`src/rtl/value_ram_arb.sv`:
```
// value_ram_arb: zero-fill sequencer, write pass-through and RR read arbiter for the FIX value RAM.
// Optional same-cycle write-to-read bypass: define VALUE_RAM_ARB_BYPASS_EN.
module value_ram_arb #(
  parameter int ADDR_WIDTH = 6,
  parameter int DATA_WIDTH = 8,
  parameter int NUM_RD     = 4
) (
  input  logic                         clk,
  input  logic                         reset,
  input  logic                         clr_req,
  output logic                         init_done,
  input  logic                         wr_req,
  input  logic [ADDR_WIDTH-1:0]        wr_addr,
  input  logic [DATA_WIDTH-1:0]        wr_data,
  output logic                         wr_gnt,
  input  logic [NUM_RD-1:0]            rd_req,
  input  logic [NUM_RD*ADDR_WIDTH-1:0] rd_addr,
  output logic [NUM_RD-1:0]            rd_gnt,
  output logic [NUM_RD-1:0]            rd_valid,
  output logic [DATA_WIDTH-1:0]        rd_data,
  output logic [ADDR_WIDTH-1:0]        ram_addr_0,
  output logic [DATA_WIDTH-1:0]        ram_wdata_0,
  output logic                         ram_cs_0,
  output logic                         ram_we_0,
  output logic                         ram_oe_0,
  output logic [ADDR_WIDTH-1:0]        ram_addr_1,
  output logic                         ram_cs_1,
  output logic                         ram_we_1,
  output logic                         ram_oe_1,
  input  logic [DATA_WIDTH-1:0]        ram_rdata_1
);

  localparam int PW = (NUM_RD > 1) ? $clog2(NUM_RD) : 1;

  typedef enum logic {S_INIT, S_RUN} state_t;

  state_t                r_state;
  state_t                w_next;
  logic [ADDR_WIDTH-1:0] r_cnt;
  logic [ADDR_WIDTH-1:0] r_addr1;
  logic [PW-1:0]         r_ptr;
  logic [PW-1:0]         r_id1;
  logic [PW-1:0]         r_id2;
  logic                  r_v1;
  logic                  r_v2;
  logic [DATA_WIDTH-1:0] r_data2;
  logic                  w_run;
  logic                  w_any;
  logic [PW-1:0]         w_idx;
  logic [ADDR_WIDTH-1:0] w_gaddr;
  logic [DATA_WIDTH-1:0] w_rdsel;

  // State register
  always_ff @(posedge clk) begin
    if (reset) r_state <= S_INIT;
    else       r_state <= w_next;
  end

  // Next state: sweep ends on the all-ones address; clear restarts it
  always_comb begin
    w_next = r_state;
    unique case (r_state)
      S_INIT: if (&r_cnt) w_next = S_RUN;
      S_RUN:  if (clr_req) w_next = S_INIT;
      default: w_next = S_INIT;
    endcase
  end

  // Port-0 outputs: zero-fill sweep in INIT, writer pass-through in RUN
  always_comb begin
    w_run       = (r_state == S_RUN);
    init_done   = w_run;
    wr_gnt      = w_run & wr_req;
    ram_oe_0    = 1'b0;
    ram_cs_0    = 1'b1;
    ram_we_0    = 1'b1;
    ram_addr_0  = r_cnt;
    ram_wdata_0 = '0;
    if (w_run) begin
      ram_cs_0    = wr_req;
      ram_we_0    = wr_req;
      ram_addr_0  = wr_addr;
      ram_wdata_0 = wr_req ? wr_data : '0;
    end
  end

  // Sweep counter; parked at zero while running so each sweep starts at 0
  always_ff @(posedge clk) begin
    if (reset || r_state == S_RUN) r_cnt <= '0;
    else                           r_cnt <= r_cnt + 1'b1;
  end

  // Round-robin search starting at the pointer
  always_comb begin
    int            j;
    logic [PW-1:0] jj;
    w_any = 1'b0;
    w_idx = '0;
    j     = 0;
    jj    = '0;
    for (int k = 0; k < NUM_RD; k++) begin
      j = int'(r_ptr) + k;
      if (j >= NUM_RD) j = j - NUM_RD;
      jj = PW'(j);
      if (w_run && !w_any && rd_req[jj]) begin
        w_any = 1'b1;
        w_idx = jj;
      end
    end
  end

  // Port-1 drive: enables held through T+1 so the tristated data is live when sampled
  always_comb begin
    w_gaddr    = rd_addr[int'(w_idx)*ADDR_WIDTH +: ADDR_WIDTH];
    rd_gnt     = w_any ? (NUM_RD'(1) << w_idx) : '0;
    rd_valid   = r_v2 ? (NUM_RD'(1) << r_id2) : '0;
    rd_data    = r_v2 ? r_data2 : '0;
    ram_addr_1 = w_any ? w_gaddr : r_addr1;
    ram_cs_1   = w_any | r_v1;
    ram_oe_1   = w_any | r_v1;
    ram_we_1   = 1'b0;
  end

`ifdef VALUE_RAM_ARB_BYPASS_EN
  logic                  r_byp1;
  logic [DATA_WIDTH-1:0] r_bypd1;

  // Capture a same-address write alongside the read grant
  always_ff @(posedge clk) begin
    if (reset) begin
      r_byp1  <= 1'b0;
      r_bypd1 <= '0;
    end else begin
      r_byp1  <= w_any & wr_gnt & (wr_addr == w_gaddr);
      r_bypd1 <= wr_data;
    end
  end

  // Bypass word wins over the RAM's old data
  always_comb w_rdsel = r_byp1 ? r_bypd1 : ram_rdata_1;
`else
  // RAM data straight through
  always_comb w_rdsel = ram_rdata_1;
`endif

  // Read pipeline and RR pointer
  always_ff @(posedge clk) begin
    if (reset) begin
      r_ptr   <= '0;
      r_addr1 <= '0;
      r_v1    <= 1'b0;
      r_id1   <= '0;
      r_v2    <= 1'b0;
      r_id2   <= '0;
      r_data2 <= '0;
    end else begin
      r_v1  <= w_any;
      r_v2  <= r_v1;
      r_id2 <= r_id1;
      if (w_any) begin
        r_ptr   <= (w_idx == PW'(NUM_RD - 1)) ? '0 : w_idx + PW'(1);
        r_addr1 <= w_gaddr;
        r_id1   <= w_idx;
      end
      if (r_v1) r_data2 <= w_rdsel;
    end
  end

endmodule

```
`config.mk`:
```
export PLATFORM = ihp-sg13g2
export DESIGN_NAME = value_ram_arb
export DESIGN_NICKNAME = d
export VERILOG_FILES = /design/src/rtl/value_ram_arb.sv
export SDC_FILE = /design/constraint.sdc
export NUM_CORES = 1
export LEC_CHECK = 0
export BUFFER_PORTS_ARGS = -buffer_cell sg13g2_buf_4
export CORE_ASPECT_RATIO = 0.9
export CORE_MARGIN = 20
export CORE_UTILIZATION = 51
export CTS_CLUSTER_DIAMETER = 100
export DETAILED_ROUTE_END_ITERATION = 16
export GPL_ROUTABILITY_DRIVEN = 1
export PLACE_DENSITY = 0.9
export SETUP_SLACK_MARGIN = 0.05
export SLEW_MARGIN = 20
export SYNTH_ARGS = -nofsm -noshare
export SYNTH_HDL_FRONTEND = slang
export SYNTH_SLANG_ARGS = --single-unit
```
`constraint.sdc`:
```
create_clock -name clk -period 2.3 [get_ports clk]
set_clock_uncertainty 0.2 [all_clocks]
set_input_delay 0.69 -clock clk [delete_from_list [all_inputs] [get_ports clk]]
set_output_delay 0.69 -clock clk [all_outputs]
set_load 0.05 [all_outputs]
```
== Word level (Yosys, flattened, before mapping) ==
Index checks and enable logic that the tools add are counted.

* Flip-flop bits (word level): 29
* Logic and storage cells: 78
* Memories kept: 0
* Output and inout port bits: 44
* Bits in writable memories: 0
* Memory bits (read-only): 0
* Latch bits: 0

* Divide/modulo/power cells: 0
* Shift operators: 3
* Multiplexer cells: 32
* Bitwise logic cells: 3
* Equality and inequality tests: 1
* Multiply operators: 1
* $add $sub $neg: 9
* Reductions and logical operators: 12
* Magnitude comparators: 8

{| class="wikitable"
|+ Operators with widths
! cell !! count
|-
| $mux W8 || 3
|-
| $shiftx A24 B6 Y6 || 1
|-
| $mux W2 || 9
|-
| $lt A2 B3 Y1 const B || 4
|-
| $mux W6 || 2
|-
| $mux W1 || 11
|-
| $ge A3 B3 Y1 const B || 3
|-
| $bmux W1 S2 || 4
|-
| $mux W4 || 2
|-
| $shl A1 B2 Y4 const A || 2
|-
| $sub A2 B1 Y2 const B || 4
|-
| $logic_and A1 B1 Y1 || 7
|-
| $add A2 B2 Y3 const B || 2
|-
| $add A6 B1 Y6 const B || 1
|-
| $reduce_and A6 Y1 || 1
|-
| $mul A2 B2 Y4 const B || 1
|-
| $add A2 B1 Y3 const B || 1
|-
| $ge A2 B3 Y1 const B || 1
|-
| $logic_not A1 Y1 || 3
|-
| $add A2 B1 Y2 const B || 1
|-
| $eq A2 B2 Y1 const B || 1
|-
| $pmux W1 S2 || 1
|-
| $and A1 B1 Y1 || 1
|-
| $logic_or A1 B1 Y1 || 1
|-
| other kinds (2) || 2
|}

== Logic depth before layout (Yosys ltp) ==
Gate-level depths: netlist of run 1.

* Word-level depth: 21
* Gate-level depth with buffers: 9

== Least setup slack after synthesis of run 1 ==
OpenSTA, ideal clock, no wires.

* Path kind: input-to-output
* From: input port rd_req[1]
* To: output port ram_addr_1[0]
* Required time: 1410 ps
* Buffers on the path: 2
* Cell stages on the path: 8
* Slack: -638 ps
* Arrival: 2048 ps
* Cells stage by stage: mux2_2 > nand2b_1 > a21o_1 > buf_4 > nand3_1 > buf_2 > a21oi_1 > nor4_1

* Cells in the longest elaborated chain, start to end: 19
* Elaborated cells on any way between the ends: 29
* Classes of those cells: mul: 1; shift: 1; mux: 17; reduce/logical: 10

{| class="wikitable"
|+ Ends and longest elaborated chain
! element !! line !! text
|-
| start, declared || 16 || <nowiki>input logic [NUM_RD-1:0] rd_req,</nowiki>
|-
| $bmux W1 S2 || 105 || <nowiki>if (w_run && !w_any && rd_req[jj]) begin</nowiki>
|-
| $mux W1 (implied by the code) || 105 ||
|-
| $logic_and A1 B1 Y1 || 105 ||
|-
| $mux W1 || 105 ||
|-
| $logic_not A1 Y1 || 105 ||
|-
| $logic_and A1 B1 Y1 (2 in series) || 105 ||
|-
| $mux W1 || 105 ||
|-
| $logic_not A1 Y1 || 105 ||
|-
| $logic_and A1 B1 Y1 (2 in series) || 105 ||
|-
| $mux W1 || 105 ||
|-
| $logic_not A1 Y1 || 105 ||
|-
| $logic_and A1 B1 Y1 (2 in series) || 105 ||
|-
| $mux W2 || 105 ||
|-
| $mul A2 B2 Y4 || 114 || <nowiki>w_gaddr = rd_addr[int'(w_idx)*ADDR_WIDTH +: ADDR_WIDTH];</nowiki>
|-
| $shiftx A24 B6 Y6 || 114 ||
|-
| $mux W6 (*) || - ||
|-
| end, declared || 26 || <nowiki>output logic [ADDR_WIDTH-1:0] ram_addr_1,</nowiki>
|}

Mark *: on every way between the ends. The rest lies on a longest branch, timed or not. The select of a mux whose other input is x is not followed.

== Worst setup path after layout of run 1 ==
* From: input port rd_req[1]
* To: output port ram_addr_1[4]

The elaborated chain is that of the path after synthesis.

==> reports/metrics.yaml, run 1 <==
outcome: "finished, violations left"
violations: "negative setup slack"
final_layout_size_suffix_gt1_share_pct: 35.04
first_pass_iters: 5
hp-class: "reg -> reg"
rsz0062_at_grt: "true"
critPathCaptureType: "output pin"
internal-power_mw: 0.9034
nWellTaps: 0
dr_total_vias: 3468
place_congestion: 0.5938
timing.final.ws_setup_ps: -634.8
cts_buffer_depth: 2
die_h_um: 122.8
tns_ps: -6686
crit_fanout: 6
clock.fmax_mhz: 340.7
netlist_instances: 274
yosysUniqueCellTypes: 35
p_seq_share_pct: 62.0
synth_area_mm2: 0.003881
post-route-min-period_ps: 2935
drv_slew: 0
ctsHoldBuffers: 0
cp.required_ps: 1410
worstSetupPathType: "in -> out"
critPathLaunchType: "input port"
fin_crit_sh_pct: 127.6
slew_headroom_pct: 90.30
setup_viol_count_final: 13
area_growth_pct: 78.26
cts_tree: "done"
finalPower_mw: 1.113
core-area_mm2: 0.007278
ys.flop_type: "dfrbpq_1"
comb_power_share_pct: 11.4
stdcell_count: 508
drtIter0Drc: 400
antenna_found_initial: 0
grt_pass1_vias: 3058
hold_violations: 0
synth_seq_cells: 29
switchingPower_mw: 0.2099
leakagePower_nw: 114.8
fanout_violations: 0
antennaDiodeCount: 0
initial_core_util_pct: 53.33
grt_max_degree: 9
dieArea_mm2: 0.01620
post-place-cells: 443
clock_latency_ps: 230
tightest_slew_ps: 243.3
cts_root_buf: "buf_4"
arrival_ps: 2040
cap_viol_max_count: 0
drc_errors: 0
p_clk_share_pct: 26.6
htree_levels: 3
dp_hpwl_mm: 9.096
grt_pass1_wl_mm: 22.17
clk_pin_slew_ps: 40
powerDensity_mw_per_mm2: 160.9
gr-usage-all-layers_pct: 12.41
drt-total-wl_mm: 18.61
die_w_um: 132.0
port_buffers: 95
syn_avg_cell_area_um2: 14.16
yosysWarnings: 1
io_pins: 98
finalNetCount: 561
cts_buffers: 9
peakVddDrop_mv: 1.205
placed_cell_area_mm2: 0.005908
ys_seq_area_share_pct: 36.61
drt.antenna.violating_nets: 0
rows: 21
clock-sinks: 29
wl_per_cell_um: 36.63
sw_frac_of_total_pct: 18.85
viasPerCell: 6.827
overflow: 0
fin_area_mm2: 0.006918
metrics by stage:
stage | worst slack (ps) | hold slack (ps) | utilization (%)
finish | -634.8 | 91.37 | 95.06
detailed placement | -455.3 | 66.64 | 81.18
CTS | -393.7 | 76.32 | 91.27
floorplan | -335.4 | 56.88 | -
global placement | -423.7 | 69.78 | 81.18
global route | -720.2 | 97.39 | 95.06
path summary, 6_finish.rpt:
| path | start | end | slack [ps] | cells past startpoint |
|---|---|---|---|---|
| max | rd_req[1] | ram_addr_1[4] | -630 | 11 |
| min | r_id1[0] | r_id2[0] | 90 | 1 |
| max reg2reg | r_ptr[1] | r_addr1[2] | -510 | 23 |
| min reg2reg | r_id1[0] | r_id2[0] | 90 | 1 |
cells by family (layout without fill, tap and decap cells):
logic type / Yosys count / after routing / share of synthesized area [%]
other: 2 / 31 / 0.3740
AND/OR/NAND/NOR: 153 / 153 / 36.98
AO/OA/AOI/OAI: 49 / 49 / 12.48
multiplexers: 7 / 7 / 3.366
XOR/XNOR: 5 / 5 / 1.870
buffers and inverters: 29 / 234 / 8.322
flip-flops: 29 / 29 / 36.61
worst max-delay path, cell delays in order:
cell and delay, ps:
buf_16 60, buf_16 70, nor2_2 80, nand3b_1 140, nand3_1 150, buf_2 140, buf_1 100, nand4_1 110
and4_1 150, nor4_2 200, buf_8 140
registers in the layout (all words and copies together), names as in the netlist:
signal,cells
init_done,1
r_addr1,6
r_cnt,6
r_data2,8
r_id1,2
r_id2,2
r_ptr,2
r_v1,1
r_v2,1
cell usage in the layout (no fill, tap or decap), types with 7 or more instances in the layout:
cell type,instances
and4_1,7
a21oi_2,10
nor2_2,8
nand2b_1,12
tiehi,29
nor2_1,18
buf_2,14
buf_4,89
dfrbpq_1,28
a21oi_1,13
and2_1,18
o21ai_1,17
nor2b_1,15
nor4_2,14
nand4_1,7
inv_1,7
nand3b_1,7
buf_8,27
buf_1,93
nand2_1,26
repair_timing:
action                     4_1_cts  5_1_grt
setup buffers                   33       31
setup endpoints to repair       12       14
cloned                           0        0
pin swaps                       23       21
resized for setup               38       20
power by group through the flow:
stage	registers [mW]	clock network, mW	logic, mW
global route	0.689	0.315	0.132
detailed placement	0.697	0	0.100
finish	0.690	0.297	0.127
floorplan	0.696	0	0.0368
global placement	0.697	0	0.0980
CTS	0.689	0.277	0.112
layout make-up:
| type | instances | area, µm² |
|---|---|---|
| flip-flops and latches | 29 | 1422 |
| fillers | 118 | 359.3 |
| inverters | 5 | 29.03 |
| repair buffers | 217 | 2736 |
| tie cells | 31 | 225.0 |
| clock inverters | 3 | 16.33 |
| clock buffers | 9 | 130.6 |
| multi-input cells | 214 | 2359 |
cell usage after synthesis (2+ instances only):
cell type   n  share of area (%)
buf_2       3               0.70
nor3_2      2               0.84
and4_1      7                2.6
and2_1     20                4.7
a221oi_1    3                1.1
buf_4       6                2.2
a21o_1      4                1.3
buf_1      12                2.2
nand3_1     6                1.4
inv_1       4               0.56
xor2_1      2               0.75
mux2_2      2                1.0
nor2_2      3               0.84
xnor2_1     3                1.1
nand2_1    27                5.0
a22oi_1     2               0.56
nor4_1     18                5.0
nand4_1     7                2.0
nor2_1     23                4.3
buf_8       2                1.2
nand3b_1    7                2.3
a21oi_1    22                5.1
nor2b_1    16                3.7
dfrbpq_1   29                 37
nand2b_1   13                3.0
o21ai_1    17                4.0
mux2_1      5                2.3
and3_1      2               0.65
metal layers:
layer   share of wire (%)  GRT usage [%]  wire length (µm)  vias to the layer above
Metal1                  -              -                 -                     1409
Metal2                 42          32.38              7838                     1605
Metal4                 19          2.313              3551                       18
Metal3                 38          17.12              7160                      436
Metal5               0.31              0                58                        -
(Power assumes the default switching activity.)
==> run 2: changes to the inputs <==
CELL_PAD_IN_SITES_DETAIL_PLACEMENT = 1   (was not set)
CELL_PAD_IN_SITES_GLOBAL_PLACEMENT = 1   (was not set)
CORE_UTILIZATION = 38   (was 51)
CTS_CLUSTER_SIZE = 6   (was not set)
==> run 2 against run 1 <==
Worst setup slack got worse by 54 ps. Sequential power hardly changed. Largest power group unchanged. Fmax shrank 1.8%. Clock power hardly changed. The run still ends with negative setup slack unresolved.
==> reports/metrics.yaml, run 2 (synthesis gave the netlist of run 1 again) <==
die_h_um: 135.9  # was 122.8 µm
comb_power_share_pct: 11.8  # was 11.4%
critPathCaptureType: "output pin"  # unchanged
area_growth_pct: 81.21  # was 78.26%
cts_root_buf: "buf_4"  # unchanged
clk_pin_slew_ps: 40  # about the same
port_buffers: 95  # unchanged
powerDensity_mw_per_mm2: 159.4  # was 160.9 mW/mm²
arrival_ps: 2100  # was 2040 ps
multi_input_area_mm2: 0.002368  # was 0.002359 mm²
cts_tree: "done"  # unchanged
layout_common_cells: "89 x buf_4, 88 x buf_1, 35 x buf_2"  # was 93 x buf_1, 89 x buf_4, 29 x tiehi
ctsHoldBuffers: 0  # unchanged
outcome: "finished, violations left"  # unchanged
switchingPower_mw: 0.2151  # was 0.2099 mW
gr-usage-all-layers_pct: 11.99  # was 12.41%
preCtsSetupSlack_ps: -576.9  # was -455.3 ps
hold_end: "r_data2[7]"  # was r_id2[0]
clock-sinks: 29  # unchanged
viasPerCell: 6.628  # was 6.827
drc_errors: 0  # unchanged
core-area_mm2: 0.009624  # was 0.007278 mm²
leakagePower_nw: 160.9  # was 114.8 nW
final_layout_size_suffix_gt1_share_pct: 38.31  # was 35.04%
cts_buffer_depth: 2  # unchanged
drt-total-wl_mm: 20.54  # was 18.61 mm
tightest_slew_ps: 295.8  # was 243.3 ps
slew_headroom_pct: 88.20  # was 90.30%
grt_pass1_vias: 3199  # was 3,058
first_pass_iters: 5  # unchanged
drtIter0Drc: 400  # unchanged
worstSetupPathType: "in -> out"  # unchanged
worstPathCellList: "buf_16 > nor2_2 > a221oi_1 > o21ai_1 > buf_1 > nor3_2 > buf_2 > nor4_2 > nor4_2 > buf_8"  # was buf_16 > buf_16 > nor2_2 > nand3b_1 > nand3_1 > buf_2 > buf_1 > nand4_1 > and4_1 > nor4_2 > buf_8
internal-power_mw: 0.9060  # was 0.9034 mW
regArea_mm2: 0.001421  # was 0.001422 mm²
timing.final.ws_setup_ps: -688.6  # was -634.8 ps
reg2regPathDepth: 22  # was 23
dieArea_mm2: 0.01991  # was 0.01620 mm²
initial_core_util_pct: 40.33  # was 53.33%
max_stage_delay_ps: 230  # was 200 ps
fill_cells: 636  # was 118
dp_hpwl_mm: 10.60  # was 9.096 mm
cts_buffers: 9  # unchanged
worstHoldStart: "r_data2[7]"  # was r_id1[0]
rows: 24  # was 21
crit_buf_inv: 4  # was 5
drv_slew: 0  # unchanged
largest_reg_flops: 8  # unchanged
drt.antenna.violating_nets: 0  # unchanged
dr_total_vias: 3460  # was 3,468
clock.fmax_mhz: 334.6  # was 340.7 MHz
fin_area_mm2: 0.007033  # was 0.006918 mm²
clock_latency_ps: 230  # about the same
hold_violations: 0  # unchanged
r2r-end: "r_addr1[0]"  # was r_addr1[2]
nWellTaps: 0  # unchanged
top_regs: "r_data2: 8 flops, r_addr1: 6 flops, r_cnt: 6 flops"  # unchanged
fin_crit_sh_pct: 129.9  # was 127.6%
setup_viol_count_final: 16  # was 13
violations: "negative setup slack"  # unchanged
regMostFlops: "r_data2"  # unchanged
wl_per_cell_um: 39.35  # was 36.63 µm
peakVddDrop_mv: 2.876  # was 1.205 mV
crit_fanout: 5  # was 6
hp-class: "reg -> reg"  # unchanged
layout_commonest_cell: "buf_4"  # was buf_1
cp.required_ps: 1410  # about the same
antennaDiodeCount: 0  # unchanged
p_clk_share_pct: 26.7  # was 26.6%
critPathLaunchType: "input port"  # unchanged
die_w_um: 146.5  # was 132.0 µm
cap_viol_max_count: 0  # unchanged
grt_pass1_wl_mm: 25.96  # was 22.17 mm
placed_cell_area_mm2: 0.005884  # was 0.005908 mm²
p_seq_share_pct: 61.5  # was 62.0%
post-route-min-period_ps: 2989  # was 2935 ps
ff2ff_setup_slack_ps: -490  # was -510 ps
io_pins: 98  # unchanged
place_congestion: 0.5704  # was 0.5938
reg2reg_from: "r_ptr[1]"  # unchanged
slowest_stage: "a221oi_1"  # was nor4_2
sw_frac_of_total_pct: 19.19  # was 18.85%
htree_levels: 3  # unchanged
holdPathStages: 2  # was 1
crit_path_frequent_cell: "nor4_2"  # was buf_16
antenna_found_initial: 0  # unchanged
finalNetCount: 575  # was 561
rsz0062_at_grt: "true"  # unchanged
cp_top_family: "simple AND/OR/NAND/NOR gates"  # unchanged
fanout_violations: 0  # unchanged
grt_max_degree: 9  # unchanged
overflow: 0  # unchanged
## run 2: cell types whose count changed in the layout (fill, tap and decap cells not counted)
cell | previous run | this run
a21oi_1 | 13 | 14
a21oi_2 | 10 | 9
and4_1 | 7 | 5
and4_2 | 0 | 2
buf_1 | 93 | 88
buf_2 | 14 | 35
buf_8 | 27 | 25
dfrbpq_1 | 28 | 29
dfrbpq_2 | 1 | 0
nand2_1 | 26 | 24
nand2_2 | 2 | 4
nor2_1 | 18 | 17
nor2_2 | 8 | 9
## run 2: power by group through the flow
stage	Combinational, mW	Sequential [mW]	Clock (mW)
after detailed placement	0.104	0.697	0
after CTS	0.118	0.690	0.280
after floorplan	0.0368	0.696	0
after global placement	0.101	0.697	0
final	0.132	0.689	0.300
after global routing	0.138	0.689	0.322
## run 2: area by class of cell
class	instances	share of cell area [%]
Clock inverter	3	0.2322
Sequential cell	29	20.20
Timing Repair Buffer	231	40.43
Multi-Input combinational cell	214	33.67
Clock buffer	9	1.858
Inverter	5	0.4128
Tie cell	31	3.199
## run 2: repair_timing
item | 4_1_cts | 5_1_grt
gates resized for setup | 42 | 40
setup buffers | 48 | 21
setup endpoints to repair | 12 | 14
pin swaps | 35 | 27
endpoints found under the hold margin | 0 | 0
## run 2: stage by stage
| step | std cells | hold WS, ps | util, % | power, mW | setup TNS [ps] |
|---|---|---|---|---|---|
| finish | 522 | 112.5 | 73.08 | 1.121 | -7905 |
| global route | 522 | 128.8 | 73.08 | 1.148 | -9322 |
| CTS | 506 | 96.56 | 70.04 | 1.088 | -5082 |
| detailed placement | 446 | 78.19 | 61.14 | 0.8016 | -5584 |
| global placement | 446 | 67.88 | 61.14 | 0.7977 | -4701 |
| floorplan | 303 | 56.88 | - | 0.7329 | -2922 |
## run 2: worst max path at each step
stage              start       endpoint  cells past startpoint  slack (ps)
2_1_floorplan  rd_req[1]  ram_addr_1[0]                      8        -340
3_3_place_gp   rd_req[3]  ram_addr_1[2]                     11        -470
3_5_place_dp   rd_req[0]  ram_addr_1[2]                      9        -580
4_1_cts        rd_req[1]  ram_addr_1[2]                     10        -420
5_1_grt        rd_req[2]  ram_addr_1[3]                     13        -790
6_report       rd_req[2]  ram_addr_1[2]                     10        -690
## run 2: metal layers
layer	global-route usage, %	vias to the layer above	part of all wire (%)	wire [µm]
Metal1	-	1438	-	-
Metal2	33.77	1753	52	10610
Metal3	15.72	265	38	7888
Metal4	1.273	4	9.8	2018
Metal5	0	-	0.11	22
## run 2: worst min-delay path, stage by stage, from the launching register on
cell and delay (ps):
dfrbpq_1 180, nand2b_1 40, a21oi_1 50
==> run 3: changes to the inputs <==
CORE_ASPECT_RATIO = 0.6   (was 0.9)
clock period = 2.8 ns   (was 2.3 ns; I/O delays follow)
==> run 3 against run 2 <==
The flow still finishes with violations (negative setup slack). Sequential share of layout area increased by 1.1 points. Power down 18%. First-iteration DRC count is 6.3% lower. Sequential power fell by 18%. Critical endpoint is now ram_addr_1[4]. Clock power fell by 17%. Core utilization is 5.2 points lower. Register-to-register slack gained 1000 ps. Sequential cell count unchanged. Via count shrank 10%. Highest routed layer is now Metal4. Worst setup slack improved by 280 ps.
==> reports/metrics.yaml, run 3 (synthesis gave the netlist of run 1 again) <==
area_growth_pct: 72.04  # was 81.21%
core-area_mm2: 0.009834  # was 0.009624 mm²
crit_fanout: 7  # was 5
worstSetupPathType: "in -> out"  # unchanged
tns_ps: -3603  # was -7905 ps
violations: "negative setup slack"  # unchanged
timing.final.ws_setup_ps: -413.2  # was -688.6 ps
crit_buf_inv: 4  # unchanged
cts_root_buf: "buf_4"  # unchanged
overflow: 0  # unchanged
metal4_length_mm: 1.600  # was 2.018 mm
grt_max_degree: 9  # unchanged
drv_slew: 0  # unchanged
gr-usage-all-layers_pct: 10.50  # was 11.99%
drt-total-wl_mm: 18.06  # was 20.54 mm
first_pass_iters: 4  # was 5
place_congestion: 0.5540  # was 0.5704
critPathLaunchType: "input port"  # unchanged
routedLengthmetal2_mm: 8.828  # was 10.61 mm
die_h_um: 118.3  # was 135.9 µm
clock.fmax_mhz: 311.2
slew_headroom_pct: 89.01  # was 88.20%
cp_top_family: "simple AND/OR/NAND/NOR gates"  # unchanged
layout_common_cells: "92 x buf_4, 65 x buf_1, 29 x dfrbpq_1, 29 x tiehi, 24 x nand2_1"  # was 89 x buf_4, 88 x buf_1, 35 x buf_2
htree_levels: 3  # unchanged
layout_commonest_cell: "buf_4"  # unchanged
top_regs: "r_data2: 8 flops, r_addr1: 6 flops, r_cnt: 6 flops"  # unchanged
cp-startpoint: "rd_req[1]"  # was rd_req[2]
dieArea_mm2: 0.02016  # was 0.01991 mm²
wl_metal3_mm: 7.628  # was 7.888 mm
tightest_slew_ps: 275.6  # was 295.8 ps
post-route-min-period_ps: 3213
hp-class: "reg -> reg"  # unchanged
antenna_found_initial: 0  # unchanged
arrival_ps: 2170  # was 2100 ps
io_pins: 98  # unchanged
regMostFlops: "r_data2"  # unchanged
setup_viol_count_final: 12  # was 16
hold_violations: 0  # unchanged
clk_pin_slew_ps: 40  # about the same
powerDensity_mw_per_mm2: 137.5  # was 159.4 mW/mm²
slowest_stage: "nand3b_1"  # was a221oi_1
clock_latency_ps: 240  # was 230 ps
ctsHoldBuffers: 0  # unchanged
port_buffers: 95  # unchanged
cts_buffer_depth: 2  # unchanged
crit_path_frequent_cell: "buf_8"  # was nor4_2
grt_pass1_wl_mm: 23.31  # was 25.96 mm
cts_tree: "done"  # unchanged
leakagePower_nw: 200.7  # was 160.9 nW
viasPerCell: 6.499  # was 6.628
drtIter0Drc: 375  # was 400
outcome: "finished, violations left"  # unchanged
critPathCaptureType: "output pin"  # unchanged
nWellTaps: 0  # unchanged
initial_core_util_pct: 39.46  # was 40.33%
cts_buffers: 9  # unchanged
grt_pass1_vias: 2987  # was 3,199
rows: 20  # was 24
whs_ps: 102.2  # was 112.5 ps
worstPathCellList: "buf_16 > nor2_2 > nand3b_1 > nand3_1 > a22oi_1 > buf_2 > buf_8 > and4_1 > nor4_2 > buf_8"  # was buf_16 > nor2_2 > a221oi_1 > o21ai_1 > buf_1 > nor3_2 > buf_2 > nor4_2 > nor4_2 > buf_8
reg2reg_from: "r_ptr[1]"  # unchanged
final_layout_size_suffix_gt1_share_pct: 37.95  # was 38.31%
wl_per_cell_um: 37.85  # was 39.35 µm
dp_hpwl_mm: 10.11  # was 10.60 mm
finalNetCount: 530  # was 575
cp.required_ps: 1760  # was 1410 ps
dr_total_vias: 3100  # was 3,460
drt.antenna.violating_nets: 0  # unchanged
fin_crit_sh_pct: 114.8
peakVddDrop_mv: 3.566  # was 2.876 mV
fin_util_pct: 67.90  # was 73.08%
fanout_violations: 0  # unchanged
die_w_um: 170.5  # was 146.5 µm
max_stage_delay_ps: 200  # was 230 ps
worstHoldStart: "r_id1[1]"  # was r_data2[7]
antennaDiodeCount: 0  # unchanged
drc_errors: 0  # unchanged
largest_reg_flops: 8  # unchanged
cap_viol_max_count: 0  # unchanged
rsz0062_at_grt: "true"  # unchanged
fill_cells: 662  # was 636
preCtsSetupSlack_ps: -356.7  # was -576.9 ps
clock-sinks: 29  # unchanged
## run 3: cell types whose count changed in the layout (fill, tap and decap cells not counted), sizes merged
cell / change
buf: -45
## run 3: routing by layer
layer / track usage (%) / part of all wire (%) / vias to the layer above
Metal5: 0 / 0 / -
Metal4: 0.5963 / 8.9 / 0
Metal3: 15.71 / 42 / 204
Metal2: 27.18 / 49 / 1547
Metal1: - / - / 1349
## run 3: worst register-to-register path, delay by kind of cell (launching register included)
| family | cells | stage delay, ps |
|---|---|---|
| buf+inv | 6 | 690 |
| simple gates | 4 | 580 |
| compound gates | 2 | 330 |
| flops | 1 | 290 |
## run 3: layout make-up
cell class | instances | area (µm²) | share of cell area [%]
Sequential cell | 29 | 1421 | 21.28
Multi-Input combinational cell | 214 | 2370 | 35.49
Tie cell | 31 | 225.0 | 3.370
Inverter | 5 | 29.03 | 0.4348
Clock inverter | 3 | 16.33 | 0.2446
Timing Repair Buffer | 186 | 2486 | 37.23
Clock buffer | 9 | 130.6 | 1.957
## run 3: power by group
| part | internal, mW | switching (mW) |
|---|---|---|
| registers | 0.563 | 0.00287 |
| clock network | 0.121 | 0.128 |
| logic | 0.0588 | 0.0449 |
| total | 0.743 | 0.175 |
## run 3: worst paths after layout
path | to | slack (ps) | cells after the start
max | ram_addr_1[4] | -410 | 10
min | r_id2[1] | 100 | 1
max reg2reg | r_addr1[5] | 520 | 12
min reg2reg | r_id2[1] | 100 | 1
## run 3: metrics by stage
| stage | cells | power [mW] | cell area (µm²) |
|---|---|---|---|
| 2_1_floorplan | 303 | 0.6020 | 4208 |
| 3_3_place_gp | 435 | 0.6545 | 5828 |
| 3_5_place_dp | 435 | 0.6571 | 5828 |
| 4_1_cts | 469 | 0.8932 | 6532 |
| 5_1_grt | 477 | 0.9429 | 6677 |
| 6_report | 477 | 0.9184 | 6677 |
## run 3: what timing repair did
| action | 4_1_cts | 5_1_grt |
|---|---|---|
| gates resized for setup | 48 | 14 |
| setup buffers | 22 | 10 |
| endpoints found under the setup margin | 12 | 12 |
| pin swaps | 24 | 12 |
